<file path="src/rtl/systolic_mm_scheduler.sv">
// Round-robin scheduler sharing one S x S systolic matrix-multiply array
// between two requesters; sequences clear/run/capture and latches the result.
//
// Ports:
//   clk                    rising-edge clock
//   rst                    asynchronous active-low reset
//   req[1:0]               level job requests, sampled only while idle
//   cfg0[1:0], cfg1[1:0]   per-requester {sel1,sel2} operand select codes
//   ack[1:0]               one-cycle grant pulse in the first clear cycle
//   done[1:0]              one-cycle completion pulse, res_data valid with it
//   busy                   high from first clear cycle through capture
//   arr_rst                active-high array clear
//   arr_sel1, arr_sel2     array operand selects, change only on a grant
//   arr_data               array result bus, S*S elements of M bits
//   res_data               captured result, held until the next capture
//   res_owner              requester index of the last completed job
module systolic_mm_scheduler #(
   parameter int S       = 4,
   parameter int N       = 2,
   parameter int M       = 6,
   parameter int CLR_CYC = 2,
   parameter int LAT     = 11
) (
   input  logic             clk,
   input  logic             rst,
   input  logic [1:0]       req,
   input  logic [1:0]       cfg0,
   input  logic [1:0]       cfg1,
   output logic [1:0]       ack,
   output logic [1:0]       done,
   output logic             busy,
   output logic             arr_rst,
   output logic             arr_sel1,
   output logic             arr_sel2,
   input  logic [S*S*M-1:0] arr_data,
   output logic [S*S*M-1:0] res_data,
   output logic             res_owner
);

   // One counter serves both the clear and run phases.
   localparam int CMAX = (LAT > CLR_CYC) ? LAT : CLR_CYC;
   localparam int CW   = $clog2(CMAX + 1);

   if (CLR_CYC < 1 || LAT < 1 || N < 1 || S < 1 || M < 1) begin : g_bad_param
      $error("systolic_mm_scheduler: illegal parameter value");
   end

   typedef enum logic [1:0] {
      ST_IDLE,
      ST_CLEAR,
      ST_RUN,
      ST_CAPTURE
   } state_t;

   state_t             r_state;
   state_t             w_state_nx;
   logic [CW-1:0]      r_cnt;
   logic [CW-1:0]      w_cnt_nx;
   logic               r_ptr;
   logic               w_ptr_nx;
   logic               r_owner;
   logic               w_owner_nx;
   logic               r_sel1;
   logic               w_sel1_nx;
   logic               r_sel2;
   logic               w_sel2_nx;
   logic [1:0]         r_ack;
   logic [1:0]         w_ack_nx;
   logic [1:0]         r_done;
   logic [1:0]         w_done_nx;
   logic               r_busy;
   logic               w_busy_nx;
   logic               r_arr_rst;
   logic               w_arr_rst_nx;
   logic               r_res_owner;
   logic               w_res_owner_nx;
   logic [S*S*M-1:0]   r_res;
   logic               w_cap;
   logic               w_gnt;

   // Contention goes to the pointer side; otherwise the lone requester.
   assign w_gnt = (req == 2'b11) ? r_ptr : req[1];

   always_comb begin
      w_state_nx     = r_state;
      w_cnt_nx       = r_cnt;
      w_ptr_nx       = r_ptr;
      w_owner_nx     = r_owner;
      w_sel1_nx      = r_sel1;
      w_sel2_nx      = r_sel2;
      w_ack_nx       = 2'b00;
      w_done_nx      = 2'b00;
      w_busy_nx      = 1'b0;
      w_arr_rst_nx   = 1'b1;
      w_res_owner_nx = r_res_owner;
      w_cap          = 1'b0;
      unique case (r_state)
         ST_IDLE: begin
            if (req != 2'b00) begin
               w_state_nx = ST_CLEAR;
               w_cnt_nx   = '0;
               w_owner_nx = w_gnt;
               w_ptr_nx   = ~w_gnt;
               w_ack_nx   = w_gnt ? 2'b10 : 2'b01;
               w_busy_nx  = 1'b1;
               if (w_gnt) begin
                  w_sel1_nx = cfg1[1];
                  w_sel2_nx = cfg1[0];
               end else begin
                  w_sel1_nx = cfg0[1];
                  w_sel2_nx = cfg0[0];
               end
            end
         end
         ST_CLEAR: begin
            w_busy_nx = 1'b1;
            if (r_cnt == CW'(CLR_CYC - 1)) begin
               w_state_nx   = ST_RUN;
               w_cnt_nx     = '0;
               w_arr_rst_nx = 1'b0;
            end else begin
               w_cnt_nx = r_cnt + 1'b1;
            end
         end
         ST_RUN: begin
            w_busy_nx    = 1'b1;
            w_arr_rst_nx = 1'b0;
            if (r_cnt == CW'(LAT - 1)) begin
               w_state_nx = ST_CAPTURE;
               w_cnt_nx   = '0;
            end else begin
               w_cnt_nx = r_cnt + 1'b1;
            end
         end
         ST_CAPTURE: begin
            // Data bus is sampled at the end of this cycle; done lands
            // in the following idle cycle alongside the new result.
            w_state_nx     = ST_IDLE;
            w_cap          = 1'b1;
            w_res_owner_nx = r_owner;
            w_done_nx      = r_owner ? 2'b10 : 2'b01;
         end
      endcase
   end

   always_ff @(posedge clk or negedge rst) begin
      if (!rst) begin
         r_state     <= ST_IDLE;
         r_cnt       <= '0;
         r_ptr       <= 1'b0;
         r_owner     <= 1'b0;
         r_sel1      <= 1'b0;
         r_sel2      <= 1'b0;
         r_ack       <= 2'b00;
         r_done      <= 2'b00;
         r_busy      <= 1'b0;
         r_arr_rst   <= 1'b1;
         r_res_owner <= 1'b0;
         r_res       <= '0;
      end else begin
         r_state     <= w_state_nx;
         r_cnt       <= w_cnt_nx;
         r_ptr       <= w_ptr_nx;
         r_owner     <= w_owner_nx;
         r_sel1      <= w_sel1_nx;
         r_sel2      <= w_sel2_nx;
         r_ack       <= w_ack_nx;
         r_done      <= w_done_nx;
         r_busy      <= w_busy_nx;
         r_arr_rst   <= w_arr_rst_nx;
         r_res_owner <= w_res_owner_nx;
         if (w_cap) begin
            r_res <= arr_data;
         end
      end
   end

   assign ack       = r_ack;
   assign done      = r_done;
   assign busy      = r_busy;
   assign arr_rst   = r_arr_rst;
   assign arr_sel1  = r_sel1;
   assign arr_sel2  = r_sel2;
   assign res_data  = r_res;
   assign res_owner = r_res_owner;

endmodule
</file>
<file path="config.mk">
export PLATFORM = ihp-sg13g2
export DESIGN_NAME = systolic_mm_scheduler
export DESIGN_NICKNAME = d
export VERILOG_FILES = /design/src/rtl/systolic_mm_scheduler.sv
export SDC_FILE = /design/constraint.sdc
export NUM_CORES = 1
export LEC_CHECK = 0
export BUFFER_PORTS_ARGS = -buffer_cell sg13g2_buf_2
export CAP_MARGIN = 10
export CORE_ASPECT_RATIO = 0.9
export CORE_MARGIN = 18
export CORE_UTILIZATION = 40
export CTS_BUF_LIST = sg13g2_buf_8 sg13g2_buf_16
export CTS_CLUSTER_DIAMETER = 120
export DETAILED_ROUTE_END_ITERATION = 16
export GPL_TIMING_DRIVEN = 0
export PLACE_DENSITY = 0.7
export SETUP_SLACK_MARGIN = 0.4
export SLEW_MARGIN = 20
export SYNTH_ARGS = -nofsm -noshare
export SYNTH_HDL_FRONTEND = slang
export SYNTH_SLANG_ARGS = --single-unit
</file>
<file path="constraint.sdc">
create_clock -name clk -period 1.2 [get_ports clk]
set_clock_uncertainty 0.15 [all_clocks]
set_input_delay 0.06 -clock clk [delete_from_list [all_inputs] [get_ports clk]]
set_output_delay 0.06 -clock clk [all_outputs]
set_load 0.01 [all_outputs]
</file>
; ---- Yosys cells after proc, flatten, opt, wreduce, memory -nomap -nowiden
; Index checks and enable logic that the tools add are counted.
[word_totals]
memories = 0
inputBits = 104
latchBits = 0
reg_bits = 113
out_inout_bits = 105
rom_bits = 0
ram_bits = 0
elab_cells = 51
[classes]
n_eq_ne = 9
n_reduce_logical = 7
n_mux = 21
add_sub_neg = 1
n_lt_le_gt_ge = 0
bitwise_logic = 1
div = 0
multipliers = 0
shifts = 0
[ops]
columns = cell, count
row1 = $mux W2, 8
row2 = $mux W4, 3
row3 = $pmux W4 S3, 1
row4 = $pmux W2 S4, 1
row5 = $eq A2 B2 Y1 const B, 3
row6 = $mux W1, 6
row7 = $ne A2 B2 Y1 const B, 3
row8 = $add A4 B1 Y4 const B, 1
row9 = $eq A4 B1 Y1 const B, 1
row10 = $eq A4 B4 Y1 const B, 1
row11 = $pmux W1 S2, 2
row12 = $reduce_and A2 Y1, 2
row13 = $reduce_and A3 Y1, 1
row14 = $reduce_bool A3 Y1, 1
row15 = $eq A2 B1 Y1 const B, 1
row16 = $logic_not A2 Y1, 1
row17 = $reduce_bool A2 Y1, 1
row18 = $reduce_or A2 Y1, 1
row19 = $not A1 Y1, 1

; ---- Longest topological paths before layout
; Gate-level depths: netlist (run 1).
[logic_depth]
word_depth = 5
mapped_depth = 6
mapped_depth_nobuf = 4

; ---- Least setup slack after synthesis (run 1)
; Ideal clock, no wire load.
[synth_path]
path_type = flip-flop to flip-flop
from = reg r_state[0]
to = reg r_res[32] (netlist: res_data[32])
path_buffers = 4
path_stages_with_launch = 7
arrival_time_ps = 789
required_ps = 928
slack_ps = 139
period_less_slack_ps = 1061
setup_ps = 122
path_cell_list = dfrbpq_1 > buf_16 > and2_1 > buf_8 > buf_8 > buf_8 > mux2_1
[synth_via]
elab_chain_cells = 2
[synth_rtl]
columns = item, line_no
row1 = "start, declared", 55  ; state_t r_state;
row2 = "start signal, assigned", 161  ; r_state <= w_state_nx;
row3 = $eq A2 B2 Y1, 97  ; unique case (r_state)
row4 = $mux W1, 97
row5 = "end signal, assigned", 173  ; r_res <= arr_data;
row6 = "end, declared", 77  ; logic [S*S*M-1:0] r_res;
; Every way passes these cells.
; A chain may end at the register's enable or synchronous reset.

; ---- Final worst setup path (run 1)
[layout_path]
from = reg r_state[0]
to = reg r_res[38] (netlist: res_data[38])
; The elaborated chain is that of the path after synthesis.

==> results of run 1 <==
==> final cells by class <==
cell class | count | area (µm²)
inverter | 4 | 23.6
fill | 596 | 3840
buffer | 13 | 415
sequential | 113 | 5640
timing repair buffer | 462 | 5930
clock buffer | 49 | 1500
multi-input combinational | 148 | 2310
clock inverter | 15 | 81.6
==> sequential cells by signal (all words and copies together), names as in the netlist <==
register / cells
ack: 2
arr_rst: 1
arr_sel1: 1
arr_sel2: 1
busy: 1
done: 2
r_cnt: 4
r_owner: 1
r_ptr: 1
r_state: 2
res_data: 96
res_owner: 1
==> logic make-up after synthesis <==
group,synth area share [%]
compound gates,1.48
xor+xnor,0.179
buf+inv,3.47
flops,68.4
mux,22.6
simple gates,3.85
==> per-stage QoR <==
step | TNS, ps | cell area (µm²) | hold WS, ps | util (%) | setup slack (ps)
finish | -616 | 15900 | -243 | 80.5 | -35.5
global route | -4180 | 15900 | -270 | 80.5 | -84.9
detailed placement | -40250 | 10300 | 99.9 | 52.2 | -699
global placement | -65160 | 10100 | 98.3 | 51.1 | -610
floorplan | 0 | 8210 | 7.01 | - | 184
CTS | -751 | 14700 | -257 | 74.5 | -36.8
==> Yosys cell counts <==
library cell	number	share of area [%]
a21o_1	1	0.16
a21oi_1	3	0.34
a221oi_1	1	0.18
a22oi_1	1	0.13
and2_1	6	0.67
and3_1	1	0.16
buf_16	1	0.56
buf_2	1	0.11
buf_4	6	1.1
buf_8	5	1.5
dfrbpq_1	113	68
inv_1	4	0.27
mux2_1	101	23
nand2_1	3	0.27
nand2b_1	5	0.56
nand3_1	4	0.45
nand3b_1	1	0.16
nor2_1	8	0.72
nor2b_1	2	0.22
nor2b_2	1	0.16
nor3_1	2	0.22
nor4_2	1	0.27
o21ai_1	6	0.67
xor2_1	1	0.18
==> critical path, stage by stage (launching register included) <==
cell      delay [ps]
dfrbpq_2         200
buf_16            70
buf_16            60
and2_1            90
buf_8            100
buf_16            70
buf_16            70
buf_16            70
buf_16            70
mux2_1           160
==> worst min path at each step <==
| stage | startpoint | to | slack (ps) | depth (start not counted) |
|---|---|---|---|---|
| 6_report | arr_data[47] | res_data[47]$_DFFE_PN0P_ | -240 | 2 |
| 4_1_cts | arr_data[47] | res_data[47]$_DFFE_PN0P_ | -260 | 2 |
| 2_1_floorplan | rst | ack[0]$_DFF_PN0_ | 7 | 0 |
| 5_1_grt | arr_data[47] | res_data[47]$_DFFE_PN0P_ | -270 | 2 |
| 3_3_place_gp | arr_data[56] | res_data[56]$_DFFE_PN0P_ | 100 | 2 |
| 3_5_place_dp | arr_data[62] | res_data[62]$_DFFE_PN0P_ | 100 | 2 |
==> metal layers <==
metal	share of wire, %	global-route usage (%)
Metal5	0.025	0
Metal3	39	15.2
Metal4	4.5	0.538
Metal2	56	26.5
==> power by group <==
| group | internal (mW) | switching [mW] | total, mW |
|---|---|---|---|
| Clock | 3.98 | 1.66 | 5.64 |
| Combinational | 5.13 | 2.54 | 7.68 |
| Sequential | 7.85 | 0.915 | 8.76 |
| Total | 17.0 | 5.12 | 22.1 |
==> repair_timing <==
action,in CTS,in global routing
pin swaps,3,5
setup buffers,79,41
endpoints found under the setup margin,254,225
endpoints found under the hold margin,109,10
gates resized for setup,73,114
==> flow_summary.toml, run 1 <==
[routing]
final_antenna_net_count = 0
totalWireLength_mm = 27.9
drt_iter0_drc = 253
vias_per_cell = 5.48
dr_wl_metal3_mm = 10.9
wl_per_cell_um = 34.7
drc = 0
drtPass1Iterations = 4
dr_total_vias = 4405
wl_metal2_mm = 15.7
dr_wl_metal4_mm = 1.24

[critical_path]
critPathKind = "register to register"
crit_path_end = "res_data[38]$_DFFE_PN0P_"
startpoint = "r_state[0]$_DFFE_PN0P_"
reg2reg_to = "res_data[38]$_DFFE_PN0P_"
start_kind = "register"
critPathMaxFanout = 8
crit_required_ps = 1290
cp.arrival_ps = 1320
timing.rr.start = "r_state[0]$_DFFE_PN0P_"
endpoint_kind = "register"
reg2reg_slack_ps = -40
reg2reg_depth = 9

[sta]
rsz0062_at_grt = "true"
slew_headroom_pct = 89.1
period_needed_ps = 1240
slew_viol_final = 0
fin_crit_sh_pct = 103
setup_slack_ps = -35.5
drv_fanout = 1
tightest_slew_ps = 272
setup_viol = 46
hold_viol_final = 10
max_freq_mhz = 809
hold_slack_ps = -243

[cts]
clock_latency_ps = 360
cts_root_buf = "buf_8"
clk_pin_slew_ps = 20
cts_max_level = 5
clk_path_buf_depth = 3
tritoncts = "done"
hold_buffers = 103
cts_buffers = 49
clock-sinks = 113

[finish]
mostFrequentLayoutCell = "buf_2"
layout-drive-gt1-share_pct = 45.4
layout_common_cells = "161 x buf_2, 125 x buf_1, 104 x buf_8"
area_growth_pct = 96.5
final_nets = 895
layout.cells.non_filler = 804
num_antenna_cells = 0

[place]
port_buffers = 208
gp_congestion = 0.573
dp_hpwl_mm = 14.4
dp_cells = 517

[floorplan]
fp.dieW_um = 186
fp-row-count = 35
die_area_mm2 = 0.0318
core-area_mm2 = 0.0197
pin_count = 209
tapCellCount = 0
die_h_um = 171
start_util_pct = 41.0

[pwr]
ir_drop_mv = 14.4
power.leakage_nw = 471
total_power_mw = 22.1
power_density_mw_per_mm2 = 1390

[status]
violations = "negative hold slack, max-fanout violations, negative setup slack"
status = "finished, violations left"

[global_route]
grt_antenna_before_repair = 0
grt_pass1_vias = 4450
globalRouteOverflowTotal = 0
grt.total_usage_pct = 10.2
grt_pass1_wl_mm = 35.4
grt_max_degree = 17

[hold_path]
hp-class = "input port to register"

[logic_synthesis]
ys_seq_area_share_pct = 68.4
synthesis.nets = 382
synth_area_mm2 = 0.00810
synth_cells = 278
synth.distinct_cells = 24
synth.avg_cell_area_um2 = 29.1
synthesis.yosys.warnings = 1
ys_ff_latch = 113

[flow_run]
maxCapViolations = 0
(Power assumes the default switching activity.)
==> run 2: changes to the inputs <==
Settings changed: PLACE_DENSITY 0.7 to 0.73.
==> flow_summary.toml, run 2 (synthesis gave the netlist of run 1 again) <==
[flow_run]
maxCapViolations = 0

[routing]
totalWireLength_mm = 28.7
drc = 0
final_antenna_net_count = 0
wl_per_cell_um = 35.4
dr_total_vias = 4493
drt_iter0_drc = 247
drtPass1Iterations = 4
vias_per_cell = 5.55

[sta]
drv_fanout = 1
fin_crit_sh_pct = 107
max_freq_mhz = 778
hold_slack_ps = -148
slew_viol_final = 0
period_needed_ps = 1290
setup_slack_ps = -85.8
rsz0062_at_grt = "true"
tightest_slew_ps = 303
setup_viol = 69
hold_viol_final = 9
slew_headroom_pct = 87.9

[critical_path]
crit_chain = "buf_16 > buf_16 > and2_1 > buf_8 > buf_1 > buf_8 > buf_16 > buf_16 > mux2_1"
crit_required_ps = 1280
start_kind = "register"
endpoint_kind = "register"
critPathKind = "register to register"
cp.arrival_ps = 1370
reg2reg_depth = 9
critPathMaxFanout = 8
cpMostUsedCell = "buf_16"
slowest_delay_ps = 200
cp_slowest_cell = "dfrbpq_2"

[cts]
clock-sinks = 113
cts_max_level = 5
cts_buffers = 49
tritoncts = "done"
cts_root_buf = "buf_8"
clock_latency_ps = 360
clk_pin_slew_ps = 30
clk_path_buf_depth = 3

[pwr]
ir_drop_mv = 14.5
total_power_mw = 22.3
power_density_mw_per_mm2 = 1380
power.leakage_nw = 463

[finish]
layout-drive-gt1-share_pct = 44.9
seqCellArea_mm2 = 0.00563
num-fill-cells = 578
mostFrequentLayoutCell = "buf_2"
area_growth_pct = 99.7
multi_input_area_mm2 = 0.00231
final_cell_area_mm2 = 0.0162
final_nets = 901
num_antenna_cells = 0
largest_reg_flops = 96
layout_common_cells = "165 x buf_2, 127 x buf_1, 103 x dlygate4sd3_1"

[hold_path]
hp-class = "input port to register"
hold_path_depth = 3

[floorplan]
fp-row-count = 35
fp.dieW_um = 186
tapCellCount = 0
start_util_pct = 41.0
die_h_um = 171
core-area_mm2 = 0.0197
die_area_mm2 = 0.0318
pin_count = 209

[global_route]
grt_pass1_wl_mm = 36.6
grt_pass1_vias = 4510
grt_max_degree = 17
globalRouteOverflowTotal = 0
grt.total_usage_pct = 10.6
grt_antenna_before_repair = 0

[status]
status = "finished, violations left"
violations = "negative hold slack, max-fanout violations, negative setup slack"

[place]
place_area_mm2 = 0.0103
port_buffers = 208
dp_hpwl_mm = 14.9
gp_congestion = 0.604
run 2: final timing paths:
path | slack [ps] | to | start
min in group asynchronous | 50 | res_data[64]$_DFFE_PN0P_ | rst
worst max-delay path | -90 | res_data[15]$_DFFE_PN0P_ | r_state[0]$_DFFE_PN0P_
worst min-delay path | -150 | ack[1]$_DFF_PN0_ | req[1]
max in group asynchronous | 440 | done[0]$_DFF_PN0_ | rst
worst max register to register | -90 | res_data[15]$_DFFE_PN0P_ | r_state[0]$_DFFE_PN0P_
worst min register to register | 120 | done[0]$_DFF_PN0_ | r_owner$_DFFE_PN0P_
run 2: final cells by class:
type | count | share of cell area, %
Multi-Input combinational cell | 148 | 14.3
Clock inverter | 15 | 0.505
Clock buffer | 49 | 9.31
Inverter | 4 | 0.146
Timing Repair Buffer | 468 | 37.8
Sequential cell | 113 | 34.9
Buffer | 13 | 3.11
run 2: metal layers:
| metal | GRT usage, % | part of all wire [%] | up-vias | wire (µm) |
|---|---|---|---|---|
| Metal2 | 27.3 | 56 | 2200 | 15900 |
| Metal5 | 0 | 0 | - | 0 |
| Metal1 | - | - | 2142 | - |
| Metal4 | 0.779 | 4.5 | 0 | 1280 |
| Metal3 | 15.6 | 40 | 151 | 11500 |
run 2: power breakdown:
part | total [mW] | switching (mW) | internal, mW
Combinational | 7.99 | 2.65 | 5.33
Sequential | 8.71 | 0.882 | 7.82
Clock | 5.60 | 1.62 | 3.98
run 2: worst max-delay path: cells and delay by family, from the launching register on:
family / cells / cell delay [ps]
multiplexers: 1 / 170
AND/OR/NAND/NOR: 1 / 100
flip-flops: 1 / 200
buffers and inverters: 7 / 540
run 2: metrics by stage:
step	hold slack (ps)	util (%)	worst slack [ps]	TNS [ps]	std cells
global route	-136	81.8	-128	-6080	810
CTS	-255	74.9	-41.5	-949	760
finish	-148	81.8	-85.8	-2450	810
floorplan	7.01	-	184	0	278
global placement	98.1	51.1	-608	-64120	486
detailed placement	99.8	52.2	-740	-36080	517
run 2: repair_timing:
item,in CTS,in global routing
pin swaps,4,7
hold buffers,102,1
setup buffers,77,49
setup endpoints to repair,237,218
cloned,0,0
resized for setup,81,102
endpoints found under the hold margin,110,8
==> run 3: changes to the inputs <==
Settings changed: PLACE_DENSITY 0.73 to 0.74, REMOVE_ABC_BUFFERS from default to 1.
==> flow_summary.toml, run 3 (synthesis gave the netlist of run 1 again) <==
[status]
status = "finished, violations left"
violations = "negative hold slack, max-fanout violations"

[routing]
final_antenna_net_count = 0
drc = 0
drtPass1Iterations = 4
dr_total_vias = 4513
drt_iter0_drc = 298
totalWireLength_mm = 28.6
vias_per_cell = 5.59
wl_per_cell_um = 35.5

[pwr]
ir_drop_mv = 13.2
power.leakage_nw = 465
switchingPower_mw = 5.26
total_power_mw = 22.4
power.internal_mw = 17.2
p_sw_share_pct = 23.5
p_seq_share_pct = 39.0
p_clk_share_pct = 25.2
pwr-share-comb_pct = 35.8
power_density_mw_per_mm2 = 1390

[sta]
max_freq_mhz = 854
hold_slack_ps = -148
hold_viol_final = 8
rsz0062_at_grt = "true"
setup_tns_ps = 0
slew_viol_final = 0
period_needed_ps = 1170
fin_crit_sh_pct = 97.6
tightest_slew_ps = 267
drv_fanout = 1
setup_viol = 0
slew_headroom_pct = 89.4

[critical_path]
crit_chain = "buf_8 > buf_16 > and2_2 > buf_8 > buf_16 > buf_16 > mux2_1"
cpMostUsedCell = "buf_16"
crit_required_ps = 1280
cp.arrival_ps = 1260
critPathKind = "register to register"
endpoint_kind = "register"
slowest_delay_ps = 190
cp_slowest_cell = "dfrbpq_2"
critPathMaxFanout = 8
reg2reg_depth = 7
start_kind = "register"

[finish]
largest_reg_flops = 96
layout-drive-gt1-share_pct = 45.5
layout_common_cells = "158 x buf_2, 131 x buf_1, 101 x mux2_1"
mostFrequentLayoutCell = "buf_2"
seqCellArea_mm2 = 0.00564
area_growth_pct = 99.4
num_antenna_cells = 0
layout.cells.non_filler = 807
final_nets = 898
multi_input_area_mm2 = 0.00232
num-fill-cells = 585

[place]
port_buffers = 208
gp_congestion = 0.569
dp_hpwl_mm = 14.4
dp_cells = 513

[cts]
tritoncts = "done"
clock-sinks = 113
clk_pin_slew_ps = 20
clock_latency_ps = 360
cts_max_level = 5
hold_buffers = 100
clk_path_buf_depth = 3
cts_buffers = 49
cts_root_buf = "buf_8"

[global_route]
grt_pass1_vias = 4526
grt_antenna_before_repair = 0
grt.total_usage_pct = 10.6
globalRouteOverflowTotal = 0
grt_max_degree = 17
grt_pass1_wl_mm = 36.6

[floorplan]
core-area_mm2 = 0.0197
fp-row-count = 35
start_util_pct = 41.0
fp.dieW_um = 186
tapCellCount = 0
die_area_mm2 = 0.0318
die_h_um = 171
pin_count = 209

[flow_run]
maxCapViolations = 0

[hold_path]
hold_path_depth = 4
hp-class = "input port to register"
==> run 3: cell count changes in the layout (fill, tap and decap cells not counted), sizes merged <==
cell	change
dlygate4sd3	-3
==> run 3: layout make-up <==
class,instances,share of cell area (%)
Timing Repair Buffer,478,40.7
Inverter,4,0.135
Multi-Input combinational cell,148,14.4
Clock buffer,49,9.32
Clock inverter,15,0.506
Sequential cell,113,35.0
==> run 3: repair_timing <==
| item | CTS | global route |
|---|---|---|
| endpoints found under the setup margin | 234 | 231 |
| gates cloned | 0 | 0 |
| setup buffers | 93 | 37 |
| pin swaps | 6 | 9 |
| resized for setup | 102 | 124 |
| endpoints found under the hold margin | 107 | 7 |
==> run 3: power by group through the flow <==
stage               Combinational (mW)  Clock [mW]  Sequential, mW
floorplan                         2.14           0            8.55
global placement                  4.19           0            8.25
detailed placement                4.13           0            8.28
CTS                               6.07        5.58            8.26
global route                      8.46        5.90            8.88
finish                            8.03        5.66            8.75
==> run 3: metrics by stage <==
stage | setup slack [ps] | area, µm² | utilization, %
global placement | -1820 | 9720 | 49.2
finish | 28.5 | 16100 | 81.7
CTS | 50.5 | 14800 | 75.1
detailed placement | -578 | 10000 | 50.7
floorplan | -1230 | 7840 | -
global route | -16.3 | 16100 | 81.7
==> run 3: worst max-delay path: cells and delay by family, from the launching register on <==
kind / cells / cell delay, ps
buffers and inverters: 5 / 400
DFF: 1 / 190
muxes: 1 / 170
and+or+nand+nor: 1 / 130
==> run 3: path summary, 6_finish.rpt <==
path                                        startpoint                  endpoint  slack (ps)
worst min register to register     r_owner$_DFFE_PN0P_         done[0]$_DFF_PN0_         130
worst min-delay path                            req[0]      r_cnt[2]$_DFFE_PN0P_        -150
worst max register to register  r_state[1]$_DFFE_PN0P_  res_data[77]$_DFFE_PN0P_          30
worst max-delay path            r_state[1]$_DFFE_PN0P_  res_data[77]$_DFFE_PN0P_          30
min in group asynchronous                          rst  res_data[78]$_DFFE_PN0P_          70
max in group asynchronous                          rst  res_data[83]$_DFFE_PN0P_         450
==> run 3: routing by layer <==
layer / track usage, % / up-vias / wire (µm)
Metal1: - / 2132 / -
Metal2: 30.5 / 2201 / 17300
Metal3: 13.3 / 180 / 9680
Metal4: 0.609 / 0 / 1640
Metal5: 0 / - / 0
